This run uses the IHP SG13G2 PDK with a modified .lib file. The gates' delay, capacitance and power values were changed, so the results differ from those of the original IHP SG13G2. The other PDK files (.lef, .gds, wire RC) are unchanged.

==> config.mk <==
export PLATFORM = ihp-sg13g2
export DESIGN_NAME = vga_pattern_sched_flat
export DESIGN_NICKNAME = d
export VERILOG_FILES = /design/src/rtl/vga_pattern_sched_if.sv /design/src/rtl/vga_pattern_sched.sv /design/src/flat_wrapper.sv
export SDC_FILE = /design/constraint.sdc
export NUM_CORES = 1
export LEC_CHECK = 0
export BUFFER_PORTS_ARGS = -buffer_cell sg13g2_buf_2
export CAP_MARGIN = 20
export CORE_AREA = 20 20 117 120
export CTS_BUF_LIST = sg13g2_buf_8
export DETAILED_ROUTE_END_ITERATION = 8
export DIE_AREA = 0 0 137 140
export GPL_TIMING_DRIVEN = 1
export LIB_FILES = /design/modified/sg13g2_stdcell_typ_1p20V_25C.lib
export PLACE_DENSITY = 0.8
export SLEW_MARGIN = 15
export SYNTH_ARGS = -nofsm -noshare
export SYNTH_HDL_FRONTEND = slang
export SYNTH_SLANG_ARGS = --single-unit
==> constraint.sdc <==
create_clock -name clk -period 1.3 [get_ports clk]
set_clock_uncertainty 0.15 [all_clocks]
set_input_delay 0.13 -clock clk [delete_from_list [all_inputs] [get_ports clk]]
set_output_delay 0.13 -clock clk [all_outputs]
set_load 0.005 [all_outputs]
==> src/rtl/vga_pattern_sched_if.sv <==
// rtl/vga_pattern_sched_if.sv - button/frame inputs and pattern-selection outputs of the pattern scheduler
interface vga_pattern_sched_if;
  logic       frame_start;
  logic       btn_next;
  logic       btn_mode;
  logic [1:0] pattern_sel;
  logic       blank;
  logic       auto_mode;
  logic [3:0] led;
  logic       switch_pulse;

  modport master (
    input  frame_start, btn_next, btn_mode,
    output pattern_sel, blank, auto_mode, led, switch_pulse
  );

  modport slave (
    output frame_start, btn_next, btn_mode,
    input  pattern_sel, blank, auto_mode, led, switch_pulse
  );
endinterface

==> src/rtl/vga_pattern_sched.sv <==
// rtl/vga_pattern_sched.sv - frame-aligned VGA test-pattern scheduler with debounced buttons and black-frame switching
module vga_pattern_sched #(
  parameter int NUM_PATTERNS       = 4,
  parameter int FRAMES_PER_PATTERN = 60,
  parameter int DEBOUNCE_CYCLES    = 250000,
  parameter int BLANK_FRAMES       = 1
) (
  input  logic                 clk,
  input  logic                 rst_n,
  vga_pattern_sched_if.master  bus
);

  localparam int DW = (DEBOUNCE_CYCLES > 1) ? $clog2(DEBOUNCE_CYCLES) : 1;
  localparam int FW = $clog2(FRAMES_PER_PATTERN + 1);
  localparam int BW = (BLANK_FRAMES > 1) ? $clog2(BLANK_FRAMES) : 1;

  typedef enum logic [1:0] {SHOW, PENDING, BLANK} state_t;

  // Index 0 is btn_next, index 1 is btn_mode.
  logic [1:0]    btn_raw;
  logic [1:0]    sync1, sync2, acc, acc_q, btn_ev;
  logic [DW-1:0] db_cnt [2];

  assign btn_raw = {bus.btn_mode, bus.btn_next};

  always_ff @(posedge clk or negedge rst_n) begin
    if (!rst_n) begin
      sync1  <= '0;
      sync2  <= '0;
      acc    <= '0;
      acc_q  <= '0;
      btn_ev <= '0;
      for (int i = 0; i < 2; i++) db_cnt[i] <= '0;
    end else begin
      sync1  <= btn_raw;
      sync2  <= sync1;
      acc_q  <= acc;
      btn_ev <= acc & ~acc_q;
      for (int i = 0; i < 2; i++) begin
        if (sync2[i] == acc[i]) begin
          db_cnt[i] <= '0;
        end else if (db_cnt[i] == DW'(DEBOUNCE_CYCLES - 1)) begin
          acc[i]    <= sync2[i];
          db_cnt[i] <= '0;
        end else begin
          db_cnt[i] <= db_cnt[i] + DW'(1);
        end
      end
    end
  end

  logic next_ev, mode_ev;
  assign next_ev = btn_ev[0];
  assign mode_ev = btn_ev[1];

  state_t        state, state_next;
  logic [FW-1:0] frame_cnt, frame_cnt_d;
  logic [BW-1:0] blank_cnt, blank_cnt_d;
  logic [1:0]    sel_q, sel_d;
  logic [3:0]    led_q, led_d;
  logic          blank_q, blank_d, auto_q, auto_d, pulse_q, pulse_d;
  logic          request, last_blank;

  assign request    = next_ev ||
                      (bus.frame_start && auto_q && frame_cnt == FW'(FRAMES_PER_PATTERN - 1));
  assign last_blank = bus.frame_start && blank_cnt == BW'(BLANK_FRAMES - 1);

  always_ff @(posedge clk or negedge rst_n) begin
    if (!rst_n) begin
      state     <= SHOW;
      frame_cnt <= '0;
      blank_cnt <= '0;
      sel_q     <= '0;
      led_q     <= 4'b0001;
      blank_q   <= 1'b0;
      auto_q    <= 1'b0;
      pulse_q   <= 1'b0;
    end else begin
      state     <= state_next;
      frame_cnt <= frame_cnt_d;
      blank_cnt <= blank_cnt_d;
      sel_q     <= sel_d;
      led_q     <= led_d;
      blank_q   <= blank_d;
      auto_q    <= auto_d;
      pulse_q   <= pulse_d;
    end
  end

  always_comb begin
    state_next = state;
    unique case (state)
      SHOW:    if (request) state_next = PENDING;
      PENDING: if (bus.frame_start) state_next = BLANK;
      BLANK:   if (last_blank) state_next = SHOW;
      default: state_next = SHOW;
    endcase
  end

  // Selection, led, blank and pulse all load on the same edge so no frame sees a half-updated pattern.
  always_comb begin
    sel_d       = sel_q;
    led_d       = led_q;
    blank_d     = blank_q;
    pulse_d     = 1'b0;
    auto_d      = auto_q ^ mode_ev;
    frame_cnt_d = frame_cnt;
    blank_cnt_d = blank_cnt;
    case (state)
      SHOW: begin
        if (bus.frame_start && auto_q) frame_cnt_d = frame_cnt + FW'(1);
      end
      PENDING: begin
        if (bus.frame_start) begin
          blank_d     = 1'b1;
          blank_cnt_d = '0;
        end
      end
      BLANK: begin
        if (last_blank) begin
          sel_d       = (sel_q == 2'(NUM_PATTERNS - 1)) ? 2'd0 : sel_q + 2'd1;
          led_d       = 4'b0001 << sel_d;
          blank_d     = 1'b0;
          pulse_d     = 1'b1;
          frame_cnt_d = '0;
        end else if (bus.frame_start) begin
          blank_cnt_d = blank_cnt + BW'(1);
        end
      end
      default: ;
    endcase
    if (mode_ev) frame_cnt_d = '0;
  end

  assign bus.pattern_sel  = sel_q;
  assign bus.led          = led_q;
  assign bus.blank        = blank_q;
  assign bus.auto_mode    = auto_q;
  assign bus.switch_pulse = pulse_q;

endmodule
==> src/flat_wrapper.sv <==
// flat-port wrapper written by rule: the top's interface ports become plain ports
module vga_pattern_sched_flat 
#(
  parameter int NUM_PATTERNS       = 4,
  parameter int FRAMES_PER_PATTERN = 60,
  parameter int DEBOUNCE_CYCLES    = 250000,
  parameter int BLANK_FRAMES       = 1
)
  (clk, rst_n, bus_frame_start, bus_btn_next, bus_btn_mode, bus_pattern_sel, bus_blank, bus_auto_mode, bus_led, bus_switch_pulse);
  vga_pattern_sched_if bus_i ();
  input  logic clk;
  input  logic rst_n;
  input wire logic [$bits(bus_i.frame_start)-1:0] bus_frame_start;
  input wire logic [$bits(bus_i.btn_next)-1:0] bus_btn_next;
  input wire logic [$bits(bus_i.btn_mode)-1:0] bus_btn_mode;
  output wire logic [$bits(bus_i.pattern_sel)-1:0] bus_pattern_sel;
  output wire logic [$bits(bus_i.blank)-1:0] bus_blank;
  output wire logic [$bits(bus_i.auto_mode)-1:0] bus_auto_mode;
  output wire logic [$bits(bus_i.led)-1:0] bus_led;
  output wire logic [$bits(bus_i.switch_pulse)-1:0] bus_switch_pulse;
  assign bus_i.frame_start = bus_frame_start;
  assign bus_i.btn_next = bus_btn_next;
  assign bus_i.btn_mode = bus_btn_mode;
  assign bus_pattern_sel = bus_i.pattern_sel;
  assign bus_blank = bus_i.blank;
  assign bus_auto_mode = bus_i.auto_mode;
  assign bus_led = bus_i.led;
  assign bus_switch_pulse = bus_i.switch_pulse;
  vga_pattern_sched #(.NUM_PATTERNS(NUM_PATTERNS), .FRAMES_PER_PATTERN(FRAMES_PER_PATTERN), .DEBOUNCE_CYCLES(DEBOUNCE_CYCLES), .BLANK_FRAMES(BLANK_FRAMES)) u_core (.clk(clk), .rst_n(rst_n), .bus(bus_i));
endmodule
==> ihp-sg13g2_excerpts/config.mk <==
# From ihp-sg13g2/config.mk (excerpt)
# The design's config.mk overrides what is set with ?=.
export DONT_USE_CELLS += \
sg13g2_lgcp_1 \
sg13g2_sighold \
sg13g2_slgcp_1 \
sg13g2_dfrbp_2
export IO_PLACER_V ?= Metal2
export IO_PLACER_H ?= Metal3
export CORE_MARGIN ?= 17.5
export PLACE_DENSITY ?= 0.65
export MIN_ROUTING_LAYER    ?= Metal2
export MAX_ROUTING_LAYER    ?= Metal5
==> ihp-sg13g2_excerpts/tech.lef <==
# From ihp-sg13g2/lef/sg13g2_tech.lef (excerpt)
LAYER Metal2
  TYPE ROUTING ;
  DIRECTION VERTICAL ;
  PITCH 0.48 ;
  WIDTH 0.20 ;
END Metal2
LAYER Metal3
  TYPE ROUTING ;
  DIRECTION HORIZONTAL ;
  PITCH 0.42 ;
  WIDTH 0.20 ;
END Metal3
LAYER Metal4
  TYPE ROUTING ;
  DIRECTION VERTICAL ;
  PITCH 0.48 ;
  WIDTH 0.20 ;
END Metal4
LAYER Metal5
  TYPE ROUTING ;
  DIRECTION HORIZONTAL ;
  PITCH 0.42 ;
  WIDTH 0.20 ;
END Metal5
# From ihp-sg13g2/lef/sg13g2_stdcell.lef (excerpt)
SITE CoreSite
  CLASS CORE ;
  SIZE 0.48 BY 3.78 ;
END CoreSite
==> ihp-sg13g2_excerpts/setRC.tcl <==
# From ihp-sg13g2/setRC.tcl (excerpt)
# kohm/um and pF/um, for estimates until the routed wires are extracted.
set_layer_rc -layer Metal2 -resistance 2.53519E-03 -capacitance 1.69121E-04
set_layer_rc -layer Metal3 -resistance 1.54329E-03 -capacitance 1.82832E-04
set_layer_rc -layer Metal4 -resistance 6.31424E-04 -capacitance 1.66454E-04
set_layer_rc -layer Metal5 -resistance 6.84051E-04 -capacitance 8.57431E-05
set_wire_rc -signal -resistance 2.07259E-03 -capacitance 1.73072E-04
set_wire_rc -clock -resistance 2.48603E-03 -capacitance 1.44812E-04
==> ihp-sg13g2_excerpts/modified/cells.lib <==
/* modified .lib: these are not the original PDK's values */
/* An excerpt, not the whole library; the values are the modified ones that the flow read. Cells:
   for some kinds of gate, the type with the most instances after synthesis of the first run. It
   also covers part of the worst setup path after synthesis of the first run. Delay tables are given
   for some arcs of that path, cut to the rows and columns near its slews and loads. The other
   tables are samples, cut to their first index points. Everything else is left out. */
/* /design/modified/sg13g2_stdcell_typ_1p20V_25C.lib (modified) */
library (sg13g2_stdcell_typ_1p20V_25C) {
  delay_model : table_lookup;
  capacitive_load_unit (1,pf);
  leakage_power_unit : "1pW";
  time_unit : "1ns";
  voltage_unit : "1V";
  nom_voltage : 1.2;
  power_lut_template (POWER_7x7ds1) {
    variable_1 : input_transition_time;
    variable_2 : total_output_net_capacitance;
  }
  lu_table_template (TIMING_DELAY_7x7ds1) {
    variable_1 : input_net_transition;
    variable_2 : total_output_net_capacitance;
  }
  power_lut_template (passive_POWER_7x1ds1) {
    variable_1 : input_transition_time;
  }
  cell (sg13g2_a21oi_1) {
    area : 9.072;
    cell_leakage_power : 174.005;
    pin (Y) {
      direction : "output";
      function : "!((A1*A2)+B1)";
      max_capacitance : 0.3;
    }
    pin (A1) {
      direction : "input";
      capacitance : 0.00370712;
    }
    pin (A2) {
      direction : "input";
      capacitance : 0.00375087;
    }
    pin (B1) {
      direction : "input";
      capacitance : 0.0035403;
    }
  }
  cell (sg13g2_a21oi_2) {
    area : 14.5152;
    pin (Y) {
      direction : "output";
      function : "!((A1*A2)+B1)";
      max_capacitance : 0.6;
      timing () {
        related_pin : "A2";
        timing_sense : negative_unate;
        timing_type : combinational;
        cell_rise (TIMING_DELAY_7x7ds1) {
          index_1 ("0.0186, 0.0966");
          index_2 ("0.001, 0.0468");
          values ( \
            "0.0647642, 0.235868", \
            "0.0997567, 0.277947" \
          );
        }
      }
    }
    pin (A1) {
      direction : "input";
      capacitance : 0.00715004;
    }
    pin (A2) {
      direction : "input";
      capacitance : 0.00747874;
    }
    pin (B1) {
      direction : "input";
      capacitance : 0.00693734;
    }
  }
  cell (sg13g2_and4_1) {
    area : 14.5152;
    cell_leakage_power : 238.497;
    pin (X) {
      direction : "output";
      function : "(A*B*C*D)";
      max_capacitance : 0.3;
      timing () {
        related_pin : "A";
        timing_sense : positive_unate;
        timing_type : combinational;
        cell_rise (TIMING_DELAY_7x7ds1) {
          index_1 ("0.0186, 0.0966, 0.174");
          index_2 ("0.001, 0.0234, 0.039");
          values ( \
            "0.0989912, 0.171086, 0.21073", \
            "0.125158, 0.197849, 0.237423", \
            "0.14653, 0.220019, 0.259856" \
          );
        }
      }
    }
    pin (A) {
      direction : "input";
      capacitance : 0.00322289;
    }
    pin (B) {
      direction : "input";
      capacitance : 0.00339427;
    }
    pin (C) {
      direction : "input";
      capacitance : 0.00338802;
    }
    pin (D) {
      direction : "input";
      capacitance : 0.00339884;
    }
  }
  cell (sg13g2_buf_1) {
    area : 7.2576;
    cell_leakage_power : 158.856;
    pin (X) {
      direction : "output";
      function : "A";
      max_capacitance : 0.3;
    }
    pin (A) {
      direction : "input";
      capacitance : 0.00314611;
    }
  }
  cell (sg13g2_buf_2) {
    area : 9.072;
    pin (X) {
      direction : "output";
      function : "A";
      max_capacitance : 0.6;
      timing () {
        related_pin : "A";
        timing_sense : positive_unate;
        timing_type : combinational;
        cell_fall (TIMING_DELAY_7x7ds1) {
          index_1 ("0.0186, 0.0966");
          index_2 ("0.001, 0.0468, 0.078");
          values ( \
            "0.0482277, 0.0968287, 0.124588", \
            "0.0768897, 0.126518, 0.154344" \
          );
        }
      }
    }
    pin (A) {
      direction : "input";
      capacitance : 0.00364077;
    }
  }
  cell (sg13g2_dfrbpq_1) {
    area : 48.9888;
    cell_leakage_power : 597.304;
    pin (Q) {
      direction : "output";
      function : "IQ";
      max_capacitance : 0.3;
      timing () {
        related_pin : "CLK";
        timing_sense : non_unate;
        timing_type : rising_edge;
        cell_rise (TIMING_DELAY_7x7ds1) {
          index_1 ("0.0186, 0.0966, 0.174");
          index_2 ("0.001, 0.0234, 0.039, 0.0648");
          values ( \
            "0.107855, 0.152874, 0.182762, 0.232352", \
            "0.133779, 0.179194, 0.209162, 0.258506", \
            "0.151491, 0.196822, 0.226783, 0.276119" \
          );
        }
      }
    }
    pin (CLK) {
      direction : "input";
      capacitance : 0.00304665;
      internal_power () {
        rise_power (passive_POWER_7x1ds1) {
          index_1 ("0.0186, 0.0966, 0.174");
          values ( \
            "0.00684902, 0.00660951, 0.00662588" \
          );
        }
      }
    }
    pin (D) {
      direction : "input";
      capacitance : 0.00156158;
    }
    pin (RESET_B) {
      direction : "input";
      capacitance : 0.00559533;
    }
    ff (IQ,IQN) {
      clear : "RESET_B'";
      clocked_on : "CLK";
      next_state : "D";
    }
  }
  cell (sg13g2_inv_1) {
    area : 5.4432;
    cell_leakage_power : 85.0543;
    pin (Y) {
      direction : "output";
      function : "!(A)";
      max_capacitance : 0.3;
      timing () {
        related_pin : "A";
        timing_sense : negative_unate;
        timing_type : combinational;
        cell_rise (TIMING_DELAY_7x7ds1) {
          index_1 ("0.0186, 0.0966, 0.174");
          index_2 ("0.001, 0.0234, 0.039");
          values ( \
            "0.0207703, 0.0857459, 0.129418", \
            "0.0402317, 0.128653, 0.174065", \
            "0.0499539, 0.16264, 0.213349" \
          );
        }
      }
    }
    pin (A) {
      direction : "input";
      capacitance : 0.00387106;
    }
  }
  cell (sg13g2_mux2_1) {
    area : 18.144;
    cell_leakage_power : 391.679;
    pin (X) {
      direction : "output";
      function : "(!S*A0)+(S*A1)";
      max_capacitance : 0.3;
      timing () {
        related_pin : "A0";
        timing_sense : positive_unate;
        timing_type : combinational;
        cell_rise (TIMING_DELAY_7x7ds1) {
          index_1 ("0.0186, 0.0966");
          index_2 ("0.001, 0.0234, 0.039");
          values ( \
            "0.0730967, 0.138437, 0.179507", \
            "0.105955, 0.171603, 0.212762" \
          );
        }
      }
    }
    pin (A0) {
      direction : "input";
      capacitance : 0.00280836;
    }
    pin (A1) {
      direction : "input";
      capacitance : 0.00291346;
    }
    pin (S) {
      direction : "input";
      capacitance : 0.00510081;
    }
  }
  cell (sg13g2_nand2_1) {
    area : 7.2576;
    cell_leakage_power : 96.6823;
    pin (Y) {
      direction : "output";
      function : "!(A*B)";
      max_capacitance : 0.3;
    }
    pin (A) {
      direction : "input";
      capacitance : 0.00372285;
    }
    pin (B) {
      direction : "input";
      capacitance : 0.00384177;
    }
  }
  cell (sg13g2_nand4_1) {
    area : 10.8864;
    pin (Y) {
      direction : "output";
      function : "!(A*B*C*D)";
      max_capacitance : 0.3;
      timing () {
        related_pin : "B";
        timing_sense : negative_unate;
        timing_type : combinational;
        cell_fall (TIMING_DELAY_7x7ds1) {
          index_1 ("0.0186, 0.0966");
          index_2 ("0.001, 0.0234, 0.039");
          values ( \
            "0.0790578, 0.27661, 0.412401", \
            "0.107786, 0.31216, 0.448616" \
          );
        }
      }
    }
    pin (A) {
      direction : "input";
      capacitance : 0.00370363;
    }
    pin (B) {
      direction : "input";
      capacitance : 0.00388334;
    }
    pin (C) {
      direction : "input";
      capacitance : 0.0039075;
    }
    pin (D) {
      direction : "input";
      capacitance : 0.00386915;
    }
  }
  cell (sg13g2_nor2_1) {
    area : 7.2576;
    cell_leakage_power : 66.3388;
    pin (Y) {
      direction : "output";
      function : "!(A+B)";
      max_capacitance : 0.3;
      timing () {
        related_pin : "A";
        timing_sense : negative_unate;
        timing_type : combinational;
        cell_rise (TIMING_DELAY_7x7ds1) {
          index_1 ("0.0186, 0.0966");
          index_2 ("0.001, 0.0234");
          values ( \
            "0.0289441, 0.119313", \
            "0.0452713, 0.140788" \
          );
        }
      }
      internal_power () {
        related_pin : "B";
        rise_power (POWER_7x7ds1) {
          index_1 ("0.0186, 0.0966, 0.174");
          index_2 ("0.001, 0.0234");
          values ( \
            "0.0013741, 0.00163111", \
            "0.00132278, 0.0014753", \
            "0.00141757, 0.00146169" \
          );
        }
      }
    }
    pin (A) {
      direction : "input";
      capacitance : 0.00364882;
    }
    pin (B) {
      direction : "input";
      capacitance : 0.00350287;
    }
  }
  cell (sg13g2_o21ai_1) {
    area : 9.072;
    cell_leakage_power : 101.312;
    pin (Y) {
      direction : "output";
      function : "!((A1+A2)*B1)";
      max_capacitance : 0.3;
      timing () {
        related_pin : "A1";
        timing_sense : negative_unate;
        timing_type : combinational;
        cell_rise (TIMING_DELAY_7x7ds1) {
          index_1 ("0.0186, 0.0966, 0.174");
          index_2 ("0.001, 0.0234, 0.039");
          values ( \
            "0.0447838, 0.14983, 0.221759", \
            "0.0638834, 0.171541, 0.24366", \
            "0.0763023, 0.190123, 0.262505" \
          );
        }
      }
    }
    pin (A1) {
      direction : "input";
      capacitance : 0.0043493;
    }
    pin (A2) {
      direction : "input";
      capacitance : 0.00430937;
    }
    pin (B1) {
      direction : "input";
      capacitance : 0.00414042;
    }
  }
  cell (sg13g2_or3_1) {
    area : 12.7008;
    cell_leakage_power : 153.623;
    pin (X) {
      direction : "output";
      function : "(A+B+C)";
      max_capacitance : 0.3;
      timing () {
        related_pin : "C";
        timing_sense : positive_unate;
        timing_type : combinational;
        cell_fall (TIMING_DELAY_7x7ds1) {
          index_1 ("0.0186, 0.0966, 0.174");
          index_2 ("0.001, 0.0234, 0.039");
          values ( \
            "0.120525, 0.200475, 0.241572", \
            "0.151196, 0.231843, 0.272616", \
            "0.175871, 0.257916, 0.299193" \
          );
        }
      }
    }
    pin (A) {
      direction : "input";
      capacitance : 0.00277583;
    }
    pin (B) {
      direction : "input";
      capacitance : 0.00270456;
    }
    pin (C) {
      direction : "input";
      capacitance : 0.0025713;
    }
  }
  cell (sg13g2_or4_1) {
    area : 14.5152;
    pin (X) {
      direction : "output";
      function : "(A+B+C+D)";
      max_capacitance : 0.3;
      timing () {
        related_pin : "A";
        timing_sense : positive_unate;
        timing_type : combinational;
        cell_fall (TIMING_DELAY_7x7ds1) {
          index_1 ("0.0186, 0.0966");
          index_2 ("0.001, 0.0234, 0.039");
          values ( \
            "0.199368, 0.292422, 0.33636", \
            "0.227386, 0.320418, 0.365125" \
          );
        }
      }
    }
    pin (A) {
      direction : "input";
      capacitance : 0.002769;
    }
    pin (B) {
      direction : "input";
      capacitance : 0.00267195;
    }
    pin (C) {
      direction : "input";
      capacitance : 0.0026369;
    }
    pin (D) {
      direction : "input";
      capacitance : 0.00254905;
    }
  }
  cell (sg13g2_xnor2_1) {
    area : 14.5152;
    cell_leakage_power : 194.767;
    pin (Y) {
      direction : "output";
      function : "!(A^B)";
      max_capacitance : 0.3;
      timing () {
        related_pin : "A";
        timing_sense : non_unate;
        timing_type : combinational;
        cell_rise (TIMING_DELAY_7x7ds1) {
          index_1 ("0.0186, 0.0966, 0.174");
          index_2 ("0.001, 0.0234");
          values ( \
            "0.0402531, 0.137947", \
            "0.060634, 0.161751", \
            "0.0732949, 0.182312" \
          );
        }
      }
      internal_power () {
        related_pin : "B";
        rise_power (POWER_7x7ds1) {
          index_1 ("0.0186, 0.0966");
          index_2 ("0.001, 0.0234, 0.039");
          values ( \
            "0.00445461, 0.0044361, 0.00433503", \
            "0.00426578, 0.00435407, 0.00433261" \
          );
        }
      }
    }
    pin (A) {
      direction : "input";
      capacitance : 0.0075332;
    }
    pin (B) {
      direction : "input";
      capacitance : 0.00681834;
    }
  }
}
Results with the modified .lib:
# The excerpt's cells in the synthesized netlist of the first run
# synth_cells_by_type
cell,count,area_um2
dfrbpq_1,64,3135.3
nor2_1,40,290.3
xnor2_1,22,319.3
nand2_1,18,130.6
inv_1,18,98.0
o21ai_1,12,108.9
mux2_1,10,181.4
nand4_1,10,108.9
a21oi_1,10,90.7
buf_1,5,36.3
and4_1,4,58.1
or3_1,3,38.1
or4_1,2,29.0
a21oi_2,1,14.5
buf_2,1,9.1
types not in the excerpt (14),74,791.0
total,294,5439.5

# Cell delays on the worst setup path before layout of the first run
# OpenSTA, ideal clock, no wires.
# synth_path_start
path_type,register to register
launch_clock_arrival_ns,0.0000
# synth_path_arcs
cell,pins,edges,input_slew_ns,fanout,load_pF,cell_delay_ns,out_arrival_ns
dfrbpq_1,CLK to Q,rise to rise,0.0000,6,0.0259,0.1514,0.1514
nand4_1,B to Y,rise to fall,0.0781,1,0.0036,0.1243,0.2758
buf_2,A to X,fall to fall,0.0936,8,0.0282,0.1053,0.3811
or4_1,A to X,fall to fall,0.0447,4,0.0147,0.2656,0.6466
or3_1,C to X,fall to fall,0.0865,1,0.0074,0.1701,0.8168
a21oi_2,A2 to Y,fall to rise,0.0510,1,0.0016,0.0814,0.8982
# synth_capture
arrival_time_ns,0.8982
t_required_ns,1.0603
path_slack_ns,0.1621

Results with the modified .lib:
==> impl_table.tex, run 1 <==
\begin{tabular}{lr}
\hline
Metric & Value \\
\hline
\multicolumn{2}{l}{\textbf{Cells and area}} \\
\quad Layout Utilization & 67.8\% \\
\quad Commonest cells after routing, fill and taps aside & dfrbpq\_1 (64), nor2\_1 (40), buf\_1 (25) \\
\quad Area of the multi-input gates & 2160 sq um \\
\quad Ant diodes & 0 \\
\quad Seq. cell area & 3140 sq um \\
\quad Growth of design area from synthesis to finish & 13.6\% \\
\quad Fin nets & 355 \\
\quad Filler Cells Inserted & 414 \\
\quad Most common cell after layout, fill and taps aside & dfrbpq\_1 \\
\quad Post-route cell area & 6180 sq um \\
\quad Share of layout cells above drive strength 1 & 9.77\% \\
\multicolumn{2}{l}{\textbf{Drt}} \\
\quad Ratio of routed vias to standard cells & 6.24 \\
\quad Drt initial violations & 134 \\
\quad Metal4 wirelength from detailed routing & 235 um \\
\quad First-pass DRT Iterations & 4 \\
\quad Metal3 layer wire length in the routed design & 3110 um \\
\quad Final ANT Viol Nets & 0 \\
\quad Overall via count from detail\_route & 2,172 \\
\quad Final routed wire length divided by cell count & 22.4 um \\
\quad Remaining DRCs & 0 \\
\quad WL final & 7780 um \\
\quad Metal2 layer wirelength in the final routing & 4430 um \\
\multicolumn{2}{l}{\textbf{Run status}} \\
\quad Violated checks & fanout limit \\
\quad Run status & finished, violations left \\
\multicolumn{2}{l}{\textbf{Die}} \\
\quad Die boundary height & 140 um \\
\quad I/O pin count & 14 \\
\quad Number of well taps & 0 \\
\quad Die span in x & 137 um \\
\quad Core Footprint & 9120 sq um \\
\quad Site row count & 25 \\
\quad Die footprint & 19,200 sq um \\
\quad Effective utilization at floorplan & 59.7\% \\
\multicolumn{2}{l}{\textbf{Logic synthesis}} \\
\quad Number of standard cells after synthesis & 294 \\
\quad Net count after synthesis & 299 \\
\quad Sequential fraction of the synthesis area & 57.6\% \\
\quad Total of flip-flops plus latches after synthesis & 64 \\
\quad Synthesized cell area & 5440 sq um \\
\quad Post-synthesis average cell area & 18.5 sq um \\
\quad YS warnings & 1 \\
\quad Synth cell types & 29 \\
\multicolumn{2}{l}{\textbf{GRT}} \\
\quad Global-route congestion overflow total & 0 \\
\quad Most Crowded Layer GR & Metal2 \\
\quad Vias in the first global route & 2,199 \\
\quad Largest net degree at the start of global routing & 17 \\
\quad Metal4 track demand over resource in global routing & 0\% \\
\quad Global routing Metal3 resource utilization & 8.24\% \\
\quad Overall Global Routing Usage & 6.10\% \\
\quad Global-route wire length before repair & 12,900 um \\
\quad Metal2 routing resource usage after global routing & 17.5\% \\
\quad Initial antenna violation count & 0 \\
\multicolumn{2}{l}{\textbf{Clock network}} \\
\quad Master cell of the clock root buffer & buf\_8 \\
\quad Source-to-sink clock delay at the later pin of the worst-skew pair & 190 ps \\
\quad Total clock buffers created by CTS & 17 \\
\quad Largest buffer count on any clock path & 2 \\
\quad Clock sink total & 64 \\
\quad CTS tree & built \\
\quad Clock input transition at the sequential cells of the worst setup and hold paths & 20 ps \\
\quad Clock H-tree levels & 4 \\
\multicolumn{2}{l}{\textbf{Worst hold path}} \\
\quad Hold Crit Class & flop to flop \\
\quad Hold Path Stages & 1 \\
\multicolumn{2}{l}{\textbf{STA}} \\
\quad Post-route minimum period & 1270 ps \\
\quad Number of max-fanout violations in the final report & 1 \\
\quad Final cycle utilization of the critical path & 97.7\% \\
\quad Final hold violation count & 0 \\
\quad Max-slew headroom & 86.7\% \\
\quad Total negative slack for setup checks & 0 ps \\
\quad Pin slew with the least headroom to its limit & 333 ps \\
\quad Final setup viols & 0 \\
\quad Max-slew violation count & 0 \\
\quad F\_max & 0.787 GHz \\
\multicolumn{2}{l}{\textbf{Critical path}} \\
\quad Worst setup EP type & flop \\
\quad Worst Reg2Reg Path Length in Cells & 5 \\
\quad CP Max Fanout & 6 \\
\quad Arrival time reported for the critical path endpoint & 1230 ps \\
\quad CP Launch Type & flop \\
\quad Critical path class & flop to flop \\
\quad Data required time of the worst path & 1260 ps \\
\multicolumn{2}{l}{\textbf{Placement}} \\
\quad Port buffer count & 13 \\
\quad Final RePlAce weighted congestion & 0.484 \\
\quad Post-Place Cell Area & 5680 sq um \\
\quad Half-perimeter wire length of the detailed placement result & 5460 um \\
\multicolumn{2}{l}{\textbf{Power}} \\
\quad Power Dens Cells & 573 nW/um\^{}2 \\
\quad Overall power & 3.54 mW \\
\quad Max VDD drop & 3880 uV \\
\quad Static leakage & 286 nW \\
\multicolumn{2}{l}{\textbf{Flow run}} \\
\quad Maxcap violations & 0 \\
\hline
\end{tabular}
==> through the flow <==
step           hold WS [ps]  instances  setup slack, ps
2_1_floorplan         -24.1        294              162
3_3_place_gp          -23.3        325              136
3_5_place_dp          -23.5        325             84.1
4_1_cts                3.51        347             76.3
5_1_grt                11.7        348            -30.3
6_report               5.10        348             29.5
==> kinds of logic (layout without fill, tap and decap cells) <==
group / after synthesis / after routing / share of synthesized area, %
compound gates: 26 / 26 / 4.64
mux: 10 / 10 / 3.34
xor+xnor: 34 / 34 / 9.07
flops: 64 / 64 / 57.6
buf+inv: 25 / 79 / 2.90
simple gates: 135 / 135 / 22.4
==> power by group <==
| part | internal [mW] | switching (mW) | total [mW] |
|---|---|---|---|
| combinational | 0.130 | 0.187 | 0.317 |
| sequential | 1.83 | 0.142 | 1.97 |
| clock | 0.655 | 0.603 | 1.26 |
| total | 2.61 | 0.932 | 3.54 |
==> sequential cells by signal (all words and copies together) (netlist names) <==
signal                   flops
u_core.acc                   2
u_core.acc_q                 2
u_core.blank_cnt             1
u_core.btn_ev                2
u_core.bus.auto_mode         1
u_core.bus.blank             1
u_core.bus.led               4
u_core.bus.pattern_sel       2
u_core.bus.switch_pulse      1
u_core.db_cnt               36
u_core.frame_cnt             6
u_core.state                 2
u_core.sync1                 2
u_core.sync2                 2
==> what timing repair did <==
item,in CTS,in global routing
gates resized for setup,0,1
hold buffers,5,0
setup buffers,0,1
setup endpoints to repair,0,2
hold endpoints to repair,7,0
==> synth_stat cells <==
master,instances,area share (%)
nor3_1,18,3.0
a22oi_1,1,0.20
buf_2,1,0.17
xor2_1,12,3.2
nor3_2,1,0.30
or4_1,2,0.53
o21ai_1,12,2.0
nand3b_1,3,0.70
a21oi_1,10,1.7
buf_4,1,0.27
nor4_1,9,1.8
mux2_1,10,3.3
nand2_1,18,2.4
nand2b_1,5,0.83
xnor2_1,22,5.9
inv_1,18,1.8
dfrbpq_1,64,58
and2_1,2,0.33
nor2_1,40,5.3
nand3_1,12,2.0
a21o_1,1,0.23
buf_1,5,0.67
nand4_1,10,2.0
and4_1,4,1.1
nor2b_1,7,1.2
and3_1,1,0.23
or3_1,3,0.70
a221oi_1,1,0.27
a21oi_2,1,0.27
==> critical path: stages (launching register included) <==
cell      delay (ps)
dfrbpq_1         160
nand4_1          280
buf_1            150
nor4_1           190
nand2_1          120
mux2_1           140
==> layer usage <==
| layer | vias up | part of all wire, % |
|---|---|---|
| Metal1 | 1178 | - |
| Metal2 | 955 | 57 |
| Metal3 | 39 | 40 |
| Metal4 | 0 | 3.0 |
| Metal5 | - | 0 |
==> worst paths after layout <==
| path | start | slack [ps] | endpoint |
|---|---|---|---|
| max | u_core.db_cnt[1]$_DFF_PN0_ | 30 | u_core.db_cnt[13]$_DFF_PN0_ |
| min | u_core.acc_q[0]$_DFF_PN0_ | 5 | u_core.btn_ev[0]$_DFF_PN0_ |
| max reg2reg | u_core.db_cnt[1]$_DFF_PN0_ | 30 | u_core.db_cnt[13]$_DFF_PN0_ |
| min reg2reg | u_core.acc_q[0]$_DFF_PN0_ | 5 | u_core.btn_ev[0]$_DFF_PN0_ |
| max in group asynchronous | rst_n | 670 | u_core.db_cnt[32]$_DFF_PN0_ |
| min in group asynchronous | rst_n | 70 | u_core.db_cnt[10]$_DFF_PN0_ |
==> cell type report <==
type / instances / area share, %
flip-flops and latches: 64 / 50.7
multi-input cells: 205 / 34.9
clock buffers: 17 / 6.49
repair buffers: 44 / 6.31
inverters: 18 / 1.58
No activity file was read; power rests on OpenSTA's default activity.
==> inputs of run 2 (changes only) <==
--- a/config.mk
+++ b/config.mk
@@ -15,3 +15,4 @@
 export LIB_FILES = /design/modified/sg13g2_stdcell_typ_1p20V_25C.lib
-export PLACE_DENSITY = 0.8
+export PLACE_DENSITY_LB_ADDON = 0.12
+export SETUP_SLACK_MARGIN = 0.05
 export SLEW_MARGIN = 15
==> constraint.sdc (replaced) <==
create_clock -name clk -period 1.3 [get_ports clk]
set_clock_uncertainty 0.15 [all_clocks]
set_input_delay 0.195 -clock clk [delete_from_list [all_inputs] [get_ports clk]]
set_output_delay 0.195 -clock clk [all_outputs]
set_load 0.005 [all_outputs]
Results with the modified .lib:
==> impl_table.tex, run 2 (same netlist as run 1, synthesis figures left out) <==
\begin{tabular}{lr}
\hline
Metric & Value \\
\hline
\multicolumn{2}{l}{\textbf{Critical path}} \\
\quad Data required time of the worst path & 1260 ps (about the same) \\
\quad Number of buffer and inverter stages on the critical path & 0 (-1) \\
\quad Worst-case register-to-register setup slack & 120 ps (+100 ps) \\
\quad Max stage delay cell, worst path & a21o\_1 \\
\quad Beginning of the worst register-to-register path & u\_core.state[1]\$\_DFFE\_PN0P\_ \\
\quad Critical path class & flop to flop \\
\quad Delay contributed by the slowest stage of the critical path & 230 ps (-50 ps) \\
\quad Arrival time reported for the critical path endpoint & 1130 ps (-100 ps) \\
\quad CP Launch Type & flop \\
\quad Cell family with most CP delay & compound AO/OA/AOI/OAI gates \\
\quad Worst Reg2Reg Path Length in Cells & 4 (-1) \\
\quad CP Max Fanout & 8 (+2) \\
\quad Worst setup EP type & flop \\
\quad Reg-to-Reg End & u\_core.frame\_cnt[1]\$\_DFFE\_PN0P\_ \\
\quad Critical path, cell by cell & nand2b\_1, a21o\_1, a21oi\_1, mux2\_1 \\
\multicolumn{2}{l}{\textbf{GRT}} \\
\quad Largest net degree at the start of global routing & 17 (unchanged) \\
\quad Initial antenna violation count & 0 (unchanged) \\
\quad Overall Global Routing Usage & 5.88\% (-0.22 points) \\
\quad Global-route congestion overflow total & 0 (unchanged) \\
\quad Global-route wire length before repair & 12,900 um (-0.22\%) \\
\quad Vias in the first global route & 2,191 (-0.36\%) \\
\multicolumn{2}{l}{\textbf{STA}} \\
\quad Final hold violation count & 0 (unchanged) \\
\quad Total negative slack for setup checks & 0 ps (unchanged) \\
\quad Post-route minimum period & 1180 ps (-95.2 ps) \\
\quad Setup repair after global routing missed its margin & yes \\
\quad F\_max & 0.851 GHz (+8.1\%) \\
\quad Final setup viols & 0 (unchanged) \\
\quad Number of max-fanout violations in the final report & 1 (unchanged) \\
\quad Worst hold margin & 2.23 ps (-2.88 ps) \\
\quad Pin slew with the least headroom to its limit & 325 ps (-8.60 ps) \\
\quad Max-slew headroom & 87.1\% (+0.34 points) \\
\quad Final cycle utilization of the critical path & 90.4\% (-7.3 points) \\
\quad Max-slew violation count & 0 (unchanged) \\
\multicolumn{2}{l}{\textbf{Clock network}} \\
\quad Clock input transition at the sequential cells of the worst setup and hold paths & 20 ps (about the same) \\
\quad Clock sink total & 64 (unchanged) \\
\quad Source-to-sink clock delay at the later pin of the worst-skew pair & 190 ps (about the same) \\
\quad Largest buffer count on any clock path & 2 (unchanged) \\
\quad Master cell of the clock root buffer & buf\_8 \\
\quad CTS tree & built \\
\quad Total clock buffers created by CTS & 17 (unchanged) \\
\quad Clock H-tree levels & 4 (unchanged) \\
\multicolumn{2}{l}{\textbf{Die}} \\
\quad Die span in x & 137 um (unchanged) \\
\quad Die boundary height & 140 um (unchanged) \\
\quad I/O pin count & 14 (unchanged) \\
\quad Site row count & 25 (unchanged) \\
\quad Core Footprint & 9120 sq um (unchanged) \\
\quad Number of well taps & 0 (unchanged) \\
\quad Die footprint & 19,200 sq um (unchanged) \\
\quad Effective utilization at floorplan & 59.7\% (unchanged) \\
\multicolumn{2}{l}{\textbf{Power}} \\
\quad Switching power as a share of total power & 25.9\% (-0.39 points) \\
\quad Max VDD drop & 6100 uV (+57\%) \\
\quad Internal power component & 2.61 mW (about the same) \\
\quad Static leakage & 281 nW (-1.8\%) \\
\quad Power Dens Cells & 567 nW/um\^{}2 (-1.1\%) \\
\quad Clock Power Share & 35.3\% (-0.2 points) \\
\quad Part of the power in combinational logic & 8.9\% (about the same) \\
\quad Switch Pwr & 0.913 mW (-2.0\%) \\
\quad Sequential fraction of design power & 55.7\% (+0.2 points) \\
\multicolumn{2}{l}{\textbf{Placement}} \\
\quad Port buffer count & 13 (unchanged) \\
\quad Final RePlAce weighted congestion & 0.489 (+0.99\%) \\
\quad Post-Place Cell Area & 5730 sq um (+0.83\%) \\
\quad Half-perimeter wire length of the detailed placement result & 5380 um (-1.5\%) \\
\quad DP Cell Count & 329 (+1.2\%) \\
\multicolumn{2}{l}{\textbf{Worst hold path}} \\
\quad Hold endpoint & u\_core.btn\_ev[0]\$\_DFF\_PN0\_ \\
\quad Hold Crit Class & flop to flop \\
\quad Startpoint of the most critical hold path & u\_core.acc\_q[0]\$\_DFF\_PN0\_ \\
\quad Hold Path Stages & 1 (unchanged) \\
\multicolumn{2}{l}{\textbf{Cells and area}} \\
\quad Fin nets & 359 (+1.1\%) \\
\quad Post-route cell area & 6220 sq um (+0.62\%) \\
\quad Ant diodes & 0 (unchanged) \\
\quad Most common cell after layout, fill and taps aside & dfrbpq\_1 \\
\quad Register with the most flip-flops & u\_core.db\_cnt \\
\quad Growth of design area from synthesis to finish & 14.3\% \\
\quad Share of layout cells above drive strength 1 & 10.2\% (+0.46 points) \\
\quad Commonest cells after routing, fill and taps aside & dfrbpq\_1 (64), nor2\_1 (40), buf\_1 (28) \\
\quad Layout Utilization & 68.2\% (+0.42 points) \\
\quad Number of non-filler instances in the completed layout & 352 (+1.1\%) \\
\quad Number of flip-flops in the largest register & 36 (unchanged) \\
\multicolumn{2}{l}{\textbf{Drt}} \\
\quad Overall via count from detail\_route & 2,150 (-1.0\%) \\
\quad Drt initial violations & 113 (-16\%) \\
\quad First-pass DRT Iterations & 4 (unchanged) \\
\quad Final ANT Viol Nets & 0 (unchanged) \\
\quad Ratio of routed vias to standard cells & 6.11 (-2.1\%) \\
\quad WL final & 7430 um (-4.4\%) \\
\quad Final routed wire length divided by cell count & 21.1 um (-5.5\%) \\
\quad Remaining DRCs & 0 (unchanged) \\
\multicolumn{2}{l}{\textbf{Run status}} \\
\quad Violated checks & fanout limit \\
\quad Run status & finished, violations left \\
\multicolumn{2}{l}{\textbf{Flow run}} \\
\quad Maxcap violations & 0 (unchanged) \\
\hline
\end{tabular}
[run 2: cell types whose count changed in the layout (fill, tap and decap cells not counted)]
cell,previous run,this run
buf_1,25,28
buf_2,14,15
buf_8,17,18
dlygate4sd3_1,5,4
[run 2: final cells by class]
| cell class | instances | area [sq um] |
|---|---|---|
| fillers | 410 | 2900 |
| flip-flops and latches | 64 | 3140 |
| inverters | 18 | 98.0 |
| clock buffers | 17 | 401 |
| repair buffers | 48 | 428 |
| multi-input cells | 205 | 2160 |
[run 2: what timing repair did]
action | 4_1_cts | 5_1_grt
hold endpoints to repair | 4 | 0
resized for setup | 0 | 1
endpoints found under the setup margin | 0 | 4
hold buffers | 4 | 0
setup buffers | 0 | 2
[run 2: worst max-delay path by stage]
stage | startpoint | end | slack [ps] | depth (start not counted)
after global placement | u_core.db_cnt[0]$_DFF_PN0_ | u_core.db_cnt[17]$_DFF_PN0_ | 110 | 5
after CTS | u_core.db_cnt[0]$_DFF_PN0_ | u_core.db_cnt[15]$_DFF_PN0_ | 50 | 5
after floorplan | u_core.db_cnt[0]$_DFF_PN0_ | u_core.db_cnt[16]$_DFF_PN0_ | 160 | 5
after detailed placement | u_core.db_cnt[0]$_DFF_PN0_ | u_core.db_cnt[15]$_DFF_PN0_ | 60 | 5
after global routing | u_core.db_cnt[0]$_DFF_PN0_ | u_core.db_cnt[13]$_DFF_PN0_ | 40 | 5
final | u_core.state[1]$_DFFE_PN0P_ | u_core.frame_cnt[1]$_DFFE_PN0P_ | 120 | 4
[run 2: power groups by stage]
stage	sequential (mW)	clock, mW	combinational, mW
final	1.96	1.25	0.315
after floorplan	1.95	0	0.164
after detailed placement	1.98	0	0.309
after CTS	1.97	1.27	0.327
after global routing	1.99	1.34	0.366
after global placement	1.97	0	0.296
[run 2: per-layer routing]
| layer | share of wire (%) | routed length (um) | track usage [%] | vias to the layer above |
|---|---|---|---|---|
| Metal5 | 0 | 0 | 0 | - |
| Metal4 | 2.4 | 181 | 0.0493 | 0 |
| Metal3 | 41 | 3060 | 8.35 | 38 |
| Metal2 | 56 | 4190 | 16.2 | 938 |
| Metal1 | - | - | - | 1174 |
[run 2: stage by stage]
stage                     power [mW]  setup slack [ps]
after global routing            3.69              36.6
after global placement          2.26               108
after floorplan                 2.11               162
final                           3.52               125
after CTS                       3.56              52.6
after detailed placement        2.29              61.9
==> inputs of run 3 (changes only) <==
Settings changed: PLACE_DENSITY set to 0.8, PLACE_DENSITY_LB_ADDON 0.12 to not set, REMOVE_ABC_BUFFERS set to 1.
Results with the modified .lib:
==> impl_table.tex, run 3 (same netlist as run 1, synthesis figures left out) <==
\begin{tabular}{lr}
\hline
Metric & Value \\
\hline
\multicolumn{2}{l}{\textbf{Run status}} \\
\quad Run status & finished, violations left \\
\quad Violated checks & fanout limit \\
\multicolumn{2}{l}{\textbf{Critical path}} \\
\quad Max stage delay cell, worst path & or4\_1 \\
\quad Number of buffer and inverter stages on the critical path & 1 (+1) \\
\quad Worst setup EP type & flop \\
\quad CP Launch Type & flop \\
\quad Worst-case register-to-register setup slack & 120 ps (about the same) \\
\quad CP Max Fanout & 5 (-3) \\
\quad Worst Reg2Reg Path Length in Cells & 5 (+1) \\
\quad Critical path class & flop to flop \\
\quad Critical path, cell by cell & nand3\_1, or4\_1, buf\_1, o21ai\_1, a21oi\_2 \\
\quad Arrival time reported for the critical path endpoint & 1130 ps (about the same) \\
\quad Reg-to-Reg End & u\_core.db\_cnt[16]\$\_DFF\_PN0\_ \\
\quad Delay contributed by the slowest stage of the critical path & 300 ps (+70 ps) \\
\quad Cell family with most CP delay & simple AND/OR/NAND/NOR gates \\
\quad Data required time of the worst path & 1250 ps (about the same) \\
\quad Beginning of the worst register-to-register path & u\_core.db\_cnt[4]\$\_DFF\_PN0\_ \\
\multicolumn{2}{l}{\textbf{Die}} \\
\quad Die boundary height & 140 um (unchanged) \\
\quad Number of well taps & 0 (unchanged) \\
\quad Site row count & 25 (unchanged) \\
\quad Die footprint & 19,200 sq um (unchanged) \\
\quad Effective utilization at floorplan & 59.7\% (unchanged) \\
\quad I/O pin count & 14 (unchanged) \\
\quad Core Footprint & 9120 sq um (unchanged) \\
\quad Die span in x & 137 um (unchanged) \\
\multicolumn{2}{l}{\textbf{Cells and area}} \\
\quad Filler Cells Inserted & 393 (-4.1\%) \\
\quad Layout Utilization & 67.8\% (-0.44 points) \\
\quad Ant diodes & 0 (unchanged) \\
\quad Growth of design area from synthesis to finish & 13.6\% \\
\quad Fin nets & 357 (-0.56\%) \\
\quad Number of flip-flops in the largest register & 36 (unchanged) \\
\quad Register with the most flip-flops & u\_core.db\_cnt \\
\quad Share of layout cells above drive strength 1 & 10.0\% (-0.23 points) \\
\quad Commonest cells after routing, fill and taps aside & dfrbpq\_1 (64), nor2\_1 (40), buf\_1 (26) \\
\quad Most common cell after layout, fill and taps aside & dfrbpq\_1 \\
\multicolumn{2}{l}{\textbf{STA}} \\
\quad Worst hold margin & 3.26 ps (+1.03 ps) \\
\quad Final hold violation count & 0 (unchanged) \\
\quad Max-slew headroom & 86.5\% (-0.58 points) \\
\quad Setup repair after global routing missed its margin & no \\
\quad Max-slew violation count & 0 (unchanged) \\
\quad Number of max-fanout violations in the final report & 1 (unchanged) \\
\quad Post-route minimum period & 1180 ps (+5.30 ps) \\
\quad Pin slew with the least headroom to its limit & 339 ps (+14.5 ps) \\
\quad F\_max & 0.847 GHz (-0.45\%) \\
\quad Final cycle utilization of the critical path & 90.8\% (+0.41 points) \\
\quad Final setup viols & 0 (unchanged) \\
\multicolumn{2}{l}{\textbf{Clock network}} \\
\quad Largest buffer count on any clock path & 2 (unchanged) \\
\quad Clock sink total & 64 (unchanged) \\
\quad CTS tree & built \\
\quad Total clock buffers created by CTS & 17 (unchanged) \\
\quad Clock H-tree levels & 4 (unchanged) \\
\quad Clock input transition at the sequential cells of the worst setup and hold paths & 20 ps (about the same) \\
\quad Master cell of the clock root buffer & buf\_8 \\
\quad Source-to-sink clock delay at the later pin of the worst-skew pair & 190 ps (about the same) \\
\multicolumn{2}{l}{\textbf{Power}} \\
\quad Static leakage & 288 nW (+2.5\%) \\
\quad Max VDD drop & 3540 uV (-42\%) \\
\quad Power Dens Cells & 569 nW/um\^{}2 (+0.43\%) \\
\quad Overall power & 3.52 mW (-0.21\%) \\
\multicolumn{2}{l}{\textbf{Placement}} \\
\quad Port buffer count & 13 (unchanged) \\
\quad Final RePlAce weighted congestion & 0.507 (+3.6\%) \\
\quad Half-perimeter wire length of the detailed placement result & 5430 um (+0.91\%) \\
\multicolumn{2}{l}{\textbf{Drt}} \\
\quad Final ANT Viol Nets & 0 (unchanged) \\
\quad Final routed wire length divided by cell count & 21.3 um (+0.96\%) \\
\quad WL final & 7460 um (+0.39\%) \\
\quad Overall via count from detail\_route & 2,184 (+1.6\%) \\
\quad Drt initial violations & 166 (+47\%) \\
\quad Ratio of routed vias to standard cells & 6.24 (+2.2\%) \\
\quad Remaining DRCs & 0 (unchanged) \\
\quad First-pass DRT Iterations & 4 (unchanged) \\
\multicolumn{2}{l}{\textbf{GRT}} \\
\quad Global-route congestion overflow total & 0 (unchanged) \\
\quad Initial antenna violation count & 0 (unchanged) \\
\quad Largest net degree at the start of global routing & 17 (unchanged) \\
\quad Vias in the first global route & 2,098 (-4.2\%) \\
\quad Overall Global Routing Usage & 5.79\% (-0.084 points) \\
\quad Global-route wire length before repair & 12,500 um (-2.7\%) \\
\multicolumn{2}{l}{\textbf{Worst hold path}} \\
\quad Hold Crit Class & flop to flop \\
\quad Hold Path Stages & 1 (unchanged) \\
\quad Hold endpoint & u\_core.btn\_ev[0]\$\_DFF\_PN0\_ \\
\quad Startpoint of the most critical hold path & u\_core.acc\_q[0]\$\_DFF\_PN0\_ \\
\multicolumn{2}{l}{\textbf{Flow run}} \\
\quad Maxcap violations & 0 (unchanged) \\
\hline
\end{tabular}
-- run 3: cell types whose count changed in the layout (fill, tap and decap cells not counted), sizes merged --
cell	previous run	this run
buf	61	59
-- run 3: how the worst max path moves through the flow --
stage | cells after the start | start | end
floorplan | 4 | u_core.db_cnt[19]$_DFF_PN0_ | u_core.db_cnt[35]$_DFF_PN0_
global placement | 4 | u_core.db_cnt[0]$_DFF_PN0_ | u_core.db_cnt[16]$_DFF_PN0_
detailed placement | 4 | u_core.db_cnt[18]$_DFF_PN0_ | u_core.db_cnt[35]$_DFF_PN0_
CTS | 4 | u_core.db_cnt[18]$_DFF_PN0_ | u_core.db_cnt[35]$_DFF_PN0_
global route | 4 | u_core.db_cnt[4]$_DFF_PN0_ | u_core.db_cnt[17]$_DFF_PN0_
finish | 5 | u_core.db_cnt[4]$_DFF_PN0_ | u_core.db_cnt[16]$_DFF_PN0_
-- run 3: per-stage QoR --
step                      instances  worst slack [ps]  setup TNS (ps)  area (sq um)
final                           350               119               0          6180
after global routing            350              50.5               0          6180
after CTS                       349              77.0               0          6170
after detailed placement        328               104               0          5700
after global placement          328               143               0          5700
after floorplan                 287             -58.3            -136          5380
-- run 3: timing repair --
action | 4_1_cts | 5_1_grt
endpoints found under the setup margin | 0 | 5
resized for setup | 0 | 0
hold buffers | 4 | 0
setup buffers | 0 | 1
hold endpoints to repair | 4 | 0
-- run 3: layer usage --
| layer | GRT usage (%) | vias to the layer above | routed length, um |
|---|---|---|---|
| Metal1 | - | 1175 | - |
| Metal3 | 8.80 | 42 | 3090 |
| Metal4 | 0 | 0 | 197 |
| Metal2 | 15.2 | 967 | 4170 |
| Metal5 | 0 | - | 0 |
-- run 3: cell type report --
| type | instances | area, sq um | share of cell area [%] |
|---|---|---|---|
| clock buffer | 17 | 401 | 6.49 |
| inverter | 18 | 98.0 | 1.59 |
| timing repair buffer | 46 | 399 | 6.46 |
| sequential | 64 | 3140 | 50.7 |
| multi-input combinational | 205 | 2150 | 34.7 |
-- run 3: power breakdown --
part | switching (mW) | total [mW] | internal (mW)
logic | 0.176 | 0.305 | 0.129
clock network | 0.589 | 1.24 | 0.654
registers | 0.142 | 1.97 | 1.83
